`config.mk`:
```
export PLATFORM = ihp-sg13g2
export DESIGN_NAME = pipe_stage_elastic
export DESIGN_NICKNAME = d
export VERILOG_FILES = /design/src/rtl/pipe_stage_elastic.sv
export SDC_FILE = /design/constraint.sdc
export NUM_CORES = 1
export LEC_CHECK = 0
export ABC_CLOCK_PERIOD_IN_PS = 1200
export BUFFER_PORTS_ARGS = -buffer_cell sg13g2_buf_2
export CAP_MARGIN = 30
export CORE_MARGIN = 20
export CORE_UTILIZATION = 55
export DETAILED_ROUTE_END_ITERATION = 6
export GPL_TIMING_DRIVEN = 0
export PLACE_DENSITY_LB_ADDON = 0.15
export SLEW_MARGIN = 20
export SYNTH_ARGS = -nofsm -noshare
export SYNTH_HDL_FRONTEND = slang
export SYNTH_SLANG_ARGS = --single-unit
```
`constraint.sdc`:
```
create_clock -name clk -period 1.2 [get_ports clk]
set_input_delay 0.12 -clock clk [delete_from_list [all_inputs] [get_ports clk]]
set_output_delay 0.12 -clock clk [all_outputs]
set_load 0.005 [all_outputs]
```
`src/rtl/pipe_stage_elastic.sv`:
```
// Elastic pipeline stage: valid/ready on both sides, 2-entry skid buffer with a
// registered in_ready, synchronous flush (bubble insert) and a saturating stall counter.
module pipe_stage_elastic #(
  parameter int                 DATA_W  = 32,
  parameter logic [DATA_W-1:0]  RST_VAL = {DATA_W{1'b0}},
  parameter int                 CNT_W   = 16
) (
  input  logic              clk,
  input  logic              rst,
  input  logic              flush,
  input  logic              in_valid,
  output logic              in_ready,
  input  logic [DATA_W-1:0] in_data,
  output logic              out_valid,
  input  logic              out_ready,
  output logic [DATA_W-1:0] out_data,
  output logic [1:0]        occupancy,
  output logic [CNT_W-1:0]  stall_cnt,
  input  logic              clr_cnt
);

  typedef enum logic [1:0] {
    EMPTY = 2'd0,
    ONE   = 2'd1,
    FULL  = 2'd2
  } state_e;

  localparam logic [CNT_W-1:0] CNT_ONE = {{(CNT_W-1){1'b0}}, 1'b1};
  localparam logic [CNT_W-1:0] CNT_MAX = {CNT_W{1'b1}};

  state_e            state_q, state_d;
  logic [DATA_W-1:0] main_q, main_d;
  logic [DATA_W-1:0] skid_q, skid_d;
  logic              in_ready_q;
  logic              out_valid_q;
  logic              in_fire;
  logic              out_fire;

  // Handshakes use only registered flags, so ready/valid never loop through this stage.
  assign in_fire  = in_valid & in_ready_q;
  assign out_fire = out_valid_q & out_ready;

  // NOTE: every combinational output gets a default first so no path leaves it unassigned (no latch).
  always_comb begin
    state_d = state_q;
    main_d  = main_q;
    skid_d  = skid_q;
    if (flush) begin
      state_d = EMPTY;
      main_d  = RST_VAL;
      skid_d  = RST_VAL;
    end else begin
      unique case (state_q)
        EMPTY: begin
          if (in_fire) begin
            state_d = ONE;
            main_d  = in_data;
          end
        end
        ONE: begin
          if (in_fire && out_fire) begin
            main_d = in_data;
          end else if (in_fire) begin
            state_d = FULL;
            skid_d  = in_data;
          end else if (out_fire) begin
            state_d = EMPTY;
          end
        end
        FULL: begin
          if (out_fire) begin
            state_d = ONE;
            main_d  = skid_q;
          end
        end
        default: begin
          state_d = EMPTY;
        end
      endcase
    end
  end

  // NOTE: sequential state uses non-blocking assignments so all registers update from pre-edge values.
  // The flags are computed from the next state so the ports come straight from flops.
  always_ff @(posedge clk) begin
    if (rst) begin
      state_q     <= EMPTY;
      main_q      <= RST_VAL;
      skid_q      <= RST_VAL;
      in_ready_q  <= 1'b1;
      out_valid_q <= 1'b0;
    end else begin
      state_q     <= state_d;
      main_q      <= main_d;
      skid_q      <= skid_d;
      in_ready_q  <= (state_d != FULL);
      out_valid_q <= (state_d != EMPTY);
    end
  end

  always_ff @(posedge clk) begin
    if (rst || clr_cnt) begin
      stall_cnt <= '0;
    end else if (out_valid_q && !out_ready && (stall_cnt != CNT_MAX)) begin
      stall_cnt <= stall_cnt + CNT_ONE;
    end
  end

  always_comb begin
    occupancy = 2'd0;
    unique case (state_q)
      EMPTY:   occupancy = 2'd0;
      ONE:     occupancy = 2'd1;
      FULL:    occupancy = 2'd2;
      default: occupancy = 2'd0;
    endcase
  end

  assign in_ready  = in_ready_q;
  assign out_valid = out_valid_q;
  assign out_data  = main_q;

endmodule

```
==> flow_metrics.py, run 1 <==
metrics = {
    "outcome": {
        "outcome": "finished, violations left",
        "violations": "fanout limit, setup timing",
    },
    "route": {
        "metal4RoutedLength_mm": 1.112,
        "metal3_length_mm": 7.569,
        "firstDrtPassIters": 4,
        "vias": 4461,
        "detail-route-antenna-nets": 0,
        "drc": 0,
        "routed_via_density": 5.956,
        "drt-initial-drc-count": 351,
        "wl_metal2_mm": 11.03,
        "wl_mm": 19.71,
        "avgRoutedWirePerCell_um": 26.31,
    },
    "synthesis": {
        "ys_ff_latch": 84,
        "synth_top_flop_cell": "dfrbpq_1",
        "yosysSeqAreaShare": 0.5236,
        "ys_warn_count": 1,
        "synth_comb_area_leader": "simple AND/OR/NAND/NOR gates",
        "synth_top_cell_area_share": 0.5236,
        "netlist_area_um2": 7860,
        "netlist_top_cells_area": "dfrbpq_1, mux2_1, nand2_1, nand4_1, o21ai_1",
        "synth_xor_area_frac": 0,
        "synth.most_common_cell": "dfrbpq_1",
        "synth-simple-area-share": 0.2415,
        "synth_top_cell_by_area": "dfrbpq_1",
        "synthMuxAreaShare": 0.07387,
        "synthCells": 470,
        "syn_avg_cell_area_um2": 16.72,
        "synth_compound_area_frac": 0.1055,
        "yosysUniqueCellTypes": 29,
        "synthTopCellsByCount": "dfrbpq_1, nand2_1, o21ai_1, a21oi_1, nand4_1",
    },
    "sta": {
        "fin_ws_ns": -0.02089,
        "min_period_over_period": 1.017,
        "hold_violations": 0,
        "tightest_slew_ns": 0.2764,
        "slew_viol_final": 0,
        "slew_headroom": 0.8898,
        "rsz0062_at_grt": "true",
        "max_freq_ghz": 0.8191,
        "setup_viol": 14,
        "tns_ns": -0.1071,
        "finalCriticalPeriod_ns": 1.221,
        "fin_skew_ns": 0.009580,
        "drv_fanout": 1,
    },
    "hold_path": {
        "hp-class": "primary input to flop",
        "hold_path_depth": 4,
        "hold_path.startpoint": "out_ready",
        "hold_end": "stall_cnt[1]",
    },
    "setup_path": {
        "end_kind": "flop",
        "startpoint": "state_q[1]",
        "cp_max_fo": 8,
        "arrival_ns": 1.43,
        "reg2reg_slack_ns": -0.02,
        "crit_type": "flop to flop",
        "r2r_end": "skid_q[2]",
        "reg2regPathDepth": 9,
        "cp_data_required_time_ns": 1.41,
        "r2r_start": "state_q[1]",
        "cp-start-kind": "flop",
    },
    "floorplan": {
        "start_util": 0.5823,
        "die_width_um": 159.5,
        "chipHeight_um": 159.5,
        "tapCellCount": 0,
        "rows": 30,
        "die_area_um2": 25450,
        "core_um2": 13500,
        "num_io_pins": 90,
    },
    "finish": {
        "nets": 777,
        "fin_util": 0.8392,
        "n_fill_cell": 444,
        "area_growth_syn_to_layout_pct": 44.14,
        "antenna_cells": 0,
        "fin_area_um2": 11330,
        "final_cells": 749,
        "layout-drive-gt1-share": 0.2630,
    },
    "pwr": {
        "p_per_area_nw_per_um2": 549.5,
        "leakagePower_nw": 238.8,
        "ir_worst_vdd_v": 0.009221,
    },
    "global_route": {
        "grt_overflow_total": 0,
        "grt_max_degree": 17,
        "grt_pass1_vias": 4168,
        "grt_pass1_wl_mm": 27.53,
        "antenna_found_initial": 0,
        "grt_use_total": 0.09461,
    },
    "clocking": {
        "cts_buffers": 17,
        "htreeDepth": 4,
        "cts-root-buf": "buf_4",
        "clock_latency_ns": 0.34,
        "numClockSinks": 84,
        "clk_path_buf_depth": 2,
        "tritoncts": "built",
        "clk_pin_slew_ns": 0.04,
    },
    "placed_design": {
        "place_congestion": 0.5422,
        "dpl-instance-area_um2": 9495,
        "port_buffers": 89,
        "dpl_worst_slack_ns": -0.2795,
        "place_inst": 673,
        "dpl.hpwl_mm": 13.24,
    },
    "run": {
        "max_cap_violations": 0,
    },
}
==> critical path, cell delays in order, from the launching register on <==
cell,delay [ns]
dfrbpq_2,0.21
nand3b_1,0.16
buf_1,0.11
nor3_2,0.11
buf_2,0.12
buf_16,0.09
buf_8,0.08
buf_16,0.07
nand2_2,0.06
a21oi_2,0.08
==> where the power goes <==
| group | total [mW] | switching, mW | internal [mW] |
|---|---|---|---|
| sequential | 3.87 | 0.0201 | 3.85 |
| clock | 1.82 | 0.781 | 1.04 |
| combinational | 0.542 | 0.265 | 0.278 |
| total | 6.23 | 1.07 | 5.16 |
==> flip-flops by register name (all words and copies together) (netlist names) <==
register	cells
out_data	32
skid_q	32
stall_cnt	16
state_q	2
in_ready	1
out_valid	1
==> cells by family (layout without fill, tap and decap cells) <==
logic type / count (synthesis) / count (layout)
buffers and inverters: 55 / 251
AO/OA/AOI/OAI: 89 / 89
other: 1 / 84
flip-flops: 84 / 84
multiplexers: 32 / 32
AND/OR/NAND/NOR: 209 / 209
==> per-stage QoR <==
stage,power (mW),hold slack (ns)
global placement,4.237,0.2777
CTS,6.140,0.04949
detailed placement,4.271,0.2840
floorplan,4.104,0.2237
global route,6.389,0.06732
finish,6.225,0.06602
==> cell usage in the layout, fill, tap and decap left out, types with 2 or more instances in the layout <==
master         Yosys  layout
or2_1              5       4
buf_16             0       8
buf_4              4       8
buf_1             26      52
nor3_1            11       9
o21ai_1           42      42
tiehi              1      84
a22oi_1            2       2
nand2b_2           1       2
nor3_2             0       2
dlygate4sd3_1      0      32
mux2_1            32      32
nand3_1           15      15
nand2_1           70      50
nand2_2            0      20
buf_8              0      29
buf_2             13      98
dfrbpq_1          84      77
a21oi_1           41      22
nand2b_1          34      33
or3_1              2       2
or4_1              2       2
nand4_1           40      40
nand3b_1           4       4
and2_1             4       3
dfrbpq_2           0       7
and3_1             2       2
inv_1             12      24
nor2_1            11      11
and4_1             2       2
a21oi_2            0      19
a221oi_1           2       2
nor4_1             4       4
==> cell type report <==
cell class                      count  area [µm²]  area share
Inverter                           12       65.32    0.005766
Clock inverter                     12       65.32    0.005766
Multi-Input combinational cell    330        3509      0.3097
Timing Repair Buffer              171        2074      0.1831
Tie cell                           84       609.6     0.05381
Sequential cell                    84        4128      0.3644
Clock buffer                       17       391.9     0.03459
Buffer                             39       486.3     0.04292
==> metal layers <==
| metal | vias up | GRT usage | part of all wire |
|---|---|---|---|
| Metal5 | - | 0 | 0 |
| Metal4 | 0 | 0 | 0.056 |
| Metal3 | 196 | 0.1348 | 0.38 |
| Metal2 | 2085 | 0.2583 | 0.56 |
| Metal1 | 2180 | - | - |
==> worst max-delay path by stage <==
stage,slack (ns),cells after the start,end
final,-0.02,9,skid_q[2]
after global routing,-0.10,9,skid_q[2]
after CTS,0.005,8,out_data[12]
after detailed placement,-0.28,8,skid_q[2]
after global placement,0.003,5,stall_cnt[12]
after floorplan,0.12,5,stall_cnt[12]
==> timing repair <==
item / 4_1_cts / 5_1_grt
resized for setup: 38 / 78
setup endpoints to repair: 64 / 61
hold endpoints to repair: 32 / 0
hold buffers: 32 / 0
pin swaps: 3 / 16
setup buffers: 6 / 13
(Power assumes the default switching activity.)
==> inputs of run 2 (changes only) <==
- RECOVER_POWER: default -> 100
==> run 2 against run 1 <==
  * The flow still finishes with violations (fanout limit, setup timing)
  * Sequential share of layout area grew 0.17 points
  * Combinational power fell by 1%
  * Worst setup slack hardly changed
  * Cell area down 0.51%
  * Sequential cell count stayed put
  * Hold slack worse by 0.0016 ns
  * Global-route usage unchanged
  * Clock skew about the same
  * Wire length shrank 0.51%
  * Clock power about the same
  * Sequential power about the same
  * Via count fell by 0.31%
==> flow_metrics.py, run 2 (synthesis gave the netlist of run 1 again) <==
metrics = {
    "outcome": {
        "outcome": "finished, violations left",
        "violations": "fanout limit, setup timing",
    },
    "setup_path": {
        "r2r_end": "skid_q[2]",
        "startpoint": "state_q[1]",
        "end_kind": "flop",
        "cp_max_fo": 8,
        "cp_data_required_time_ns": 1.41,
        "cp-start-kind": "flop",
        "endpoint": "skid_q[2]",
        "reg2regPathDepth": 9,
        "crit_type": "flop to flop",
        "arrival_ns": 1.43,
        "r2r_start": "state_q[1]",
        "reg2reg_slack_ns": -0.02,
    },
    "clocking": {
        "clk_pin_slew_ns": 0.04,
        "clock_latency_ns": 0.34,
        "htreeDepth": 4,
        "cts-root-buf": "buf_4",
        "clk_path_buf_depth": 2,
        "numClockSinks": 84,
        "tritoncts": "built",
        "cts_buffers": 17,
    },
    "floorplan": {
        "rows": 30,
        "chipHeight_um": 159.5,
        "start_util": 0.5823,
        "tapCellCount": 0,
        "num_io_pins": 90,
        "die_width_um": 159.5,
        "die_area_um2": 25450,
        "core_um2": 13500,
    },
    "sta": {
        "hold_violations": 0,
        "min_period_over_period": 1.017,
        "setup_viol": 13,
        "drv_fanout": 1,
        "fin_ws_ns": -0.02058,
        "rsz0062_at_grt": "true",
        "max_freq_ghz": 0.8193,
        "tns_ns": -0.1071,
        "slew_viol_final": 0,
        "finalCriticalPeriod_ns": 1.221,
        "tightest_slew_ns": 0.2788,
        "fin_skew_ns": 0.009253,
        "slew_headroom": 0.8888,
    },
    "hold_path": {
        "hp-class": "primary input to flop",
    },
    "finish": {
        "area_growth_syn_to_layout_pct": 43.40,
        "antenna_cells": 0,
        "final_cell_mix": "tiehi, buf_1, dfrbpq_1",
        "final_common_cell": "tiehi",
        "fin_area_um2": 11270,
        "n_fill_cell": 466,
        "layout-drive-gt1-share": 0.2203,
        "nets": 777,
    },
    "route": {
        "metal3_length_mm": 7.600,
        "drt-initial-drc-count": 337,
        "metal4RoutedLength_mm": 1.041,
        "wl_mm": 19.61,
        "drc": 0,
        "wl_metal2_mm": 10.96,
        "firstDrtPassIters": 5,
        "vias": 4447,
        "routed_via_density": 5.937,
        "detail-route-antenna-nets": 0,
        "avgRoutedWirePerCell_um": 26.18,
    },
    "global_route": {
        "grt_overflow_total": 0,
        "grt_pass1_wl_mm": 27.53,
        "grt_max_degree": 17,
        "antenna_found_initial": 0,
        "grt_use_total": 0.09461,
        "grt_pass1_vias": 4168,
    },
    "pwr": {
        "ir_worst_vdd_v": 0.009185,
        "leakagePower_nw": 237.6,
        "p_per_area_nw_per_um2": 551.4,
    },
    "placed_design": {
        "place_congestion": 0.5422,
        "dpl.hpwl_mm": 13.24,
        "dpl-instance-area_um2": 9495,
        "port_buffers": 89,
    },
    "run": {
        "max_cap_violations": 0,
    },
}
-- run 2: changes by cell type in the layout (fill, tap and decap cells not counted) --
| cell | before | now |
|---|---|---|
| buf_1 | 52 | 83 |
| buf_2 | 98 | 67 |
| dfrbpq_1 | 77 | 78 |
| dfrbpq_2 | 7 | 6 |
-- run 2: per-stage QoR --
step	util	power (mW)	hold slack (ns)	setup slack, ns	std cells
finish	0.8349	6.214	0.06438	-0.02058	749
global route	0.8349	6.381	0.06733	-0.1044	749
CTS	0.7923	6.140	0.04949	0.005065	738
detailed placement	0.7034	4.271	0.2840	-0.2795	673
global placement	0.6867	4.237	0.2777	0.002986	642
floorplan	-	4.104	0.2237	0.1189	553
-- run 2: cell type report --
type / count / area [µm²] / area share
buffer: 39 / 486.3 / 0.04314
clock inverter: 12 / 65.32 / 0.005795
inverter: 12 / 65.32 / 0.005795
timing repair buffer: 171 / 2018 / 0.1790
clock buffer: 17 / 391.9 / 0.03477
sequential: 84 / 4126 / 0.3661
multi-input combinational: 330 / 3509 / 0.3113
tie: 84 / 609.6 / 0.05409
-- run 2: what timing repair did --
action | in CTS | in global routing
setup buffers | 6 | 13
hold endpoints to repair | 32 | 0
gates resized for setup | 38 | 78
endpoints found under the setup margin | 64 | 61
hold buffers | 32 | 0
pin swaps | 3 | 16
-- run 2: power by group --
group / internal (mW) / switching [mW]
logic: 0.271 / 0.264
registers: 3.84 / 0.0199
clock network: 1.04 / 0.779
total: 5.15 / 1.06
-- run 2: worst max-delay path: stages (launching register included) --
cell and delay (ns):
dfrbpq_2 0.21, nand3b_1 0.16, buf_1 0.11, nor3_2 0.11, buf_2 0.12, buf_16 0.09, buf_8 0.08, buf_16 0.07
nand2_2 0.06, a21oi_2 0.08
-- run 2: routing by layer --
layer / up-vias / part of all wire / global-route usage
Metal5: - / 0 / 0
Metal4: 0 / 0.053 / 0
Metal3: 188 / 0.39 / 0.1348
Metal2: 2078 / 0.56 / 0.2583
Metal1: 2181 / - / -
-- run 2: how the worst min path moves through the flow --
| stage | from | endpoint | slack, ns | cells after the start |
|---|---|---|---|---|
| 2_1_floorplan | in_data[25] | skid_q[25] | 0.22 | 2 |
| 3_3_place_gp | out_data[17] | out_data[17] | 0.28 | 2 |
| 3_5_place_dp | out_data[8] | out_data[8] | 0.28 | 2 |
| 4_1_cts | out_ready | stall_cnt[1] | 0.05 | 4 |
| 5_1_grt | out_ready | stall_cnt[0] | 0.07 | 4 |
| 6_report | out_ready | stall_cnt[1] | 0.06 | 4 |
==> inputs of run 3 (changes only) <==
- ABC_CLOCK_PERIOD_IN_PS: 1200 -> 1100
- CORE_UTILIZATION: 55 -> 50
- MAX_ROUTING_LAYER: default -> Metal4
- clock period: 1.2 -> 1.1 ns (I/O delays scaled with it)
==> run 3 against run 2 <==
  * The run still ends with fanout limit, setup timing unresolved
  * Register-to-register slack worse by 0.03 ns
  * Clock power increased by 9%
  * Die area rose by 7.4%
  * Worst setup slack worse by 0.029 ns
  * Combinational power up 20%
  * Non-clock buffer count grew 13
  * Via count decreased by 2.5%
  * Wire length decreased by 0.86%
  * Largest power group unchanged
  * Hold slack improved by 0.0010 ns
  * Highest routed layer unchanged
  * Sequential cell count unchanged
  * Sequential share of layout area decreased by 1.5 points
  * Critical path type unchanged
  * Sequential power rose by 9.3%
==> flow_metrics.py, run 3 (synthesis gave the netlist of run 1 again) <==
metrics = {
    "outcome": {
        "outcome": "finished, violations left",
        "violations": "fanout limit, setup timing",
    },
    "clocking": {
        "clk_pin_slew_ns": 0.04,
        "clk_path_buf_depth": 2,
        "clock_latency_ns": 0.34,
        "htreeDepth": 4,
        "numClockSinks": 84,
        "cts_buffers": 17,
        "tritoncts": "built",
        "cts-root-buf": "buf_4",
    },
    "setup_path": {
        "cp_data_required_time_ns": 1.30,
        "crit_chain": "nand3b_1 -> a21o_2 -> and2_2 -> buf_8 -> buf_16 -> o21ai_1",
        "cp-start-kind": "flop",
        "crit_slowest_cell": "a21o_2",
        "slowest_delay_ns": 0.22,
        "reg2regPathDepth": 6,
        "r2r_start": "state_q[1]",
        "r2r_end": "out_data[31]",
        "end_kind": "flop",
        "crit_type": "flop to flop",
        "cp_max_fo": 8,
        "reg2reg_slack_ns": -0.05,
        "arrival_ns": 1.35,
    },
    "pwr": {
        "p_per_area_nw_per_um2": 581.7,
        "ir_worst_vdd_v": 0.01104,
        "p_total_mw": 6.846,
        "leakagePower_nw": 308.5,
    },
    "run": {
        "max_cap_violations": 0,
    },
    "placed_design": {
        "dpl.hpwl_mm": 13.15,
        "place_congestion": 0.6241,
        "place_inst": 673,
        "port_buffers": 89,
    },
    "finish": {
        "n_fill_cell": 616,
        "nets": 790,
        "final_cells": 762,
        "area_growth_syn_to_layout_pct": 49.72,
        "multi_input_area_um2": 3629,
        "final_common_cell": "buf_2",
        "register_area_um2": 4135,
        "final_cell_mix": "buf_2, tiehi, dfrbpq_1",
        "fin_util": 0.7796,
        "layout-drive-gt1-share": 0.2874,
        "antenna_cells": 0,
    },
    "hold_path": {
        "hold_end": "stall_cnt[0]",
        "hold_path.startpoint": "out_ready",
        "hold_path_depth": 4,
        "hp-class": "primary input to flop",
    },
    "sta": {
        "setup_viol": 38,
        "slew_headroom": 0.8893,
        "fin_ws_ns": -0.04936,
        "drv_fanout": 1,
        "rsz0062_at_grt": "true",
        "tightest_slew_ns": 0.2775,
        "hold_violations": 0,
        "fin_skew_ns": 0.002292,
        "min_period_over_period": 1.045,
        "finalCriticalPeriod_ns": 1.149,
        "max_freq_ghz": 0.8700,
        "slew_viol_final": 0,
    },
    "global_route": {
        "grt_overflow_total": 0,
        "grt_pass1_wl_mm": 27.68,
        "grt_pass1_vias": 4178,
        "grt_max_degree": 17,
        "antenna_found_initial": 0,
        "grt_use_total": 0.1248,
    },
    "route": {
        "drc": 0,
        "vias": 4336,
        "avgRoutedWirePerCell_um": 25.51,
        "drt-initial-drc-count": 236,
        "detail-route-antenna-nets": 0,
        "routed_via_density": 5.690,
        "firstDrtPassIters": 5,
        "wl_mm": 19.44,
    },
    "floorplan": {
        "die_width_um": 165.4,
        "core_um2": 15100,
        "die_area_um2": 27350,
        "chipHeight_um": 165.4,
        "tapCellCount": 0,
        "rows": 32,
        "start_util": 0.5207,
        "num_io_pins": 90,
    },
}
## run 3: area by class of cell
type                       instances  area share
timing repair buffer             186      0.1966
clock inverter                    12    0.005550
sequential                        84      0.3514
buffer                            37     0.04733
multi-input combinational        330      0.3084
tie                               84     0.05180
clock buffer                      17     0.03330
inverter                          12    0.005705
## run 3: timing repair
action	4_1_cts	5_1_grt
resized for setup	67	95
hold buffers	32	0
setup buffers	15	20
pin swaps	16	73
endpoints found under the setup margin	70	80
hold endpoints to repair	32	0
## run 3: how the worst max path moves through the flow
| stage | slack [ns] | start | end | cells after the start |
|---|---|---|---|---|
| after floorplan | 0.02 | stall_cnt[7] | stall_cnt[12] | 5 |
| after global placement | -0.1 | state_q[1] | out_data[31] | 7 |
| after detailed placement | -0.34 | state_q[1] | skid_q[18] | 8 |
| after CTS | -0.04 | state_q[1] | out_data[25] | 6 |
| after global routing | -0.1 | state_q[1] | out_data[16] | 6 |
| final | -0.05 | state_q[1] | out_data[31] | 6 |
## run 3: metal layers
metal   wire length, µm  global-route usage  share of wire
Metal3             7402              0.1284           0.38
Metal2            11070              0.2433           0.57
Metal5                0                   -              0
Metal4              961            0.001514          0.049
## run 3: metrics by stage
stage	instance area, µm²	setup TNS (ns)	worst slack, ns	hold slack, ns
floorplan	8462	0	0.01886	0.2137
global placement	9270	-2.697	-0.09918	0.2784
detailed placement	9495	-17.35	-0.3398	0.2828
CTS	10960	-0.3829	-0.03515	0.05029
global route	11770	-3.853	-0.09681	0.06931
finish	11770	-0.6177	-0.04936	0.06539
## run 3: worst max-delay path, delay by kind of cell (launching register included)
| family | cells | cell delay (ns) |
|---|---|---|
| compound gates | 2 | 0.32 |
| buf+inv | 2 | 0.18 |
| flops | 1 | 0.19 |
| simple gates | 2 | 0.32 |
## run 3: where the power goes
group          switching (mW)  internal (mW)
combinational           0.296          0.345
sequential             0.0199           4.20
clock                   0.858           1.13
total                    1.17           5.67
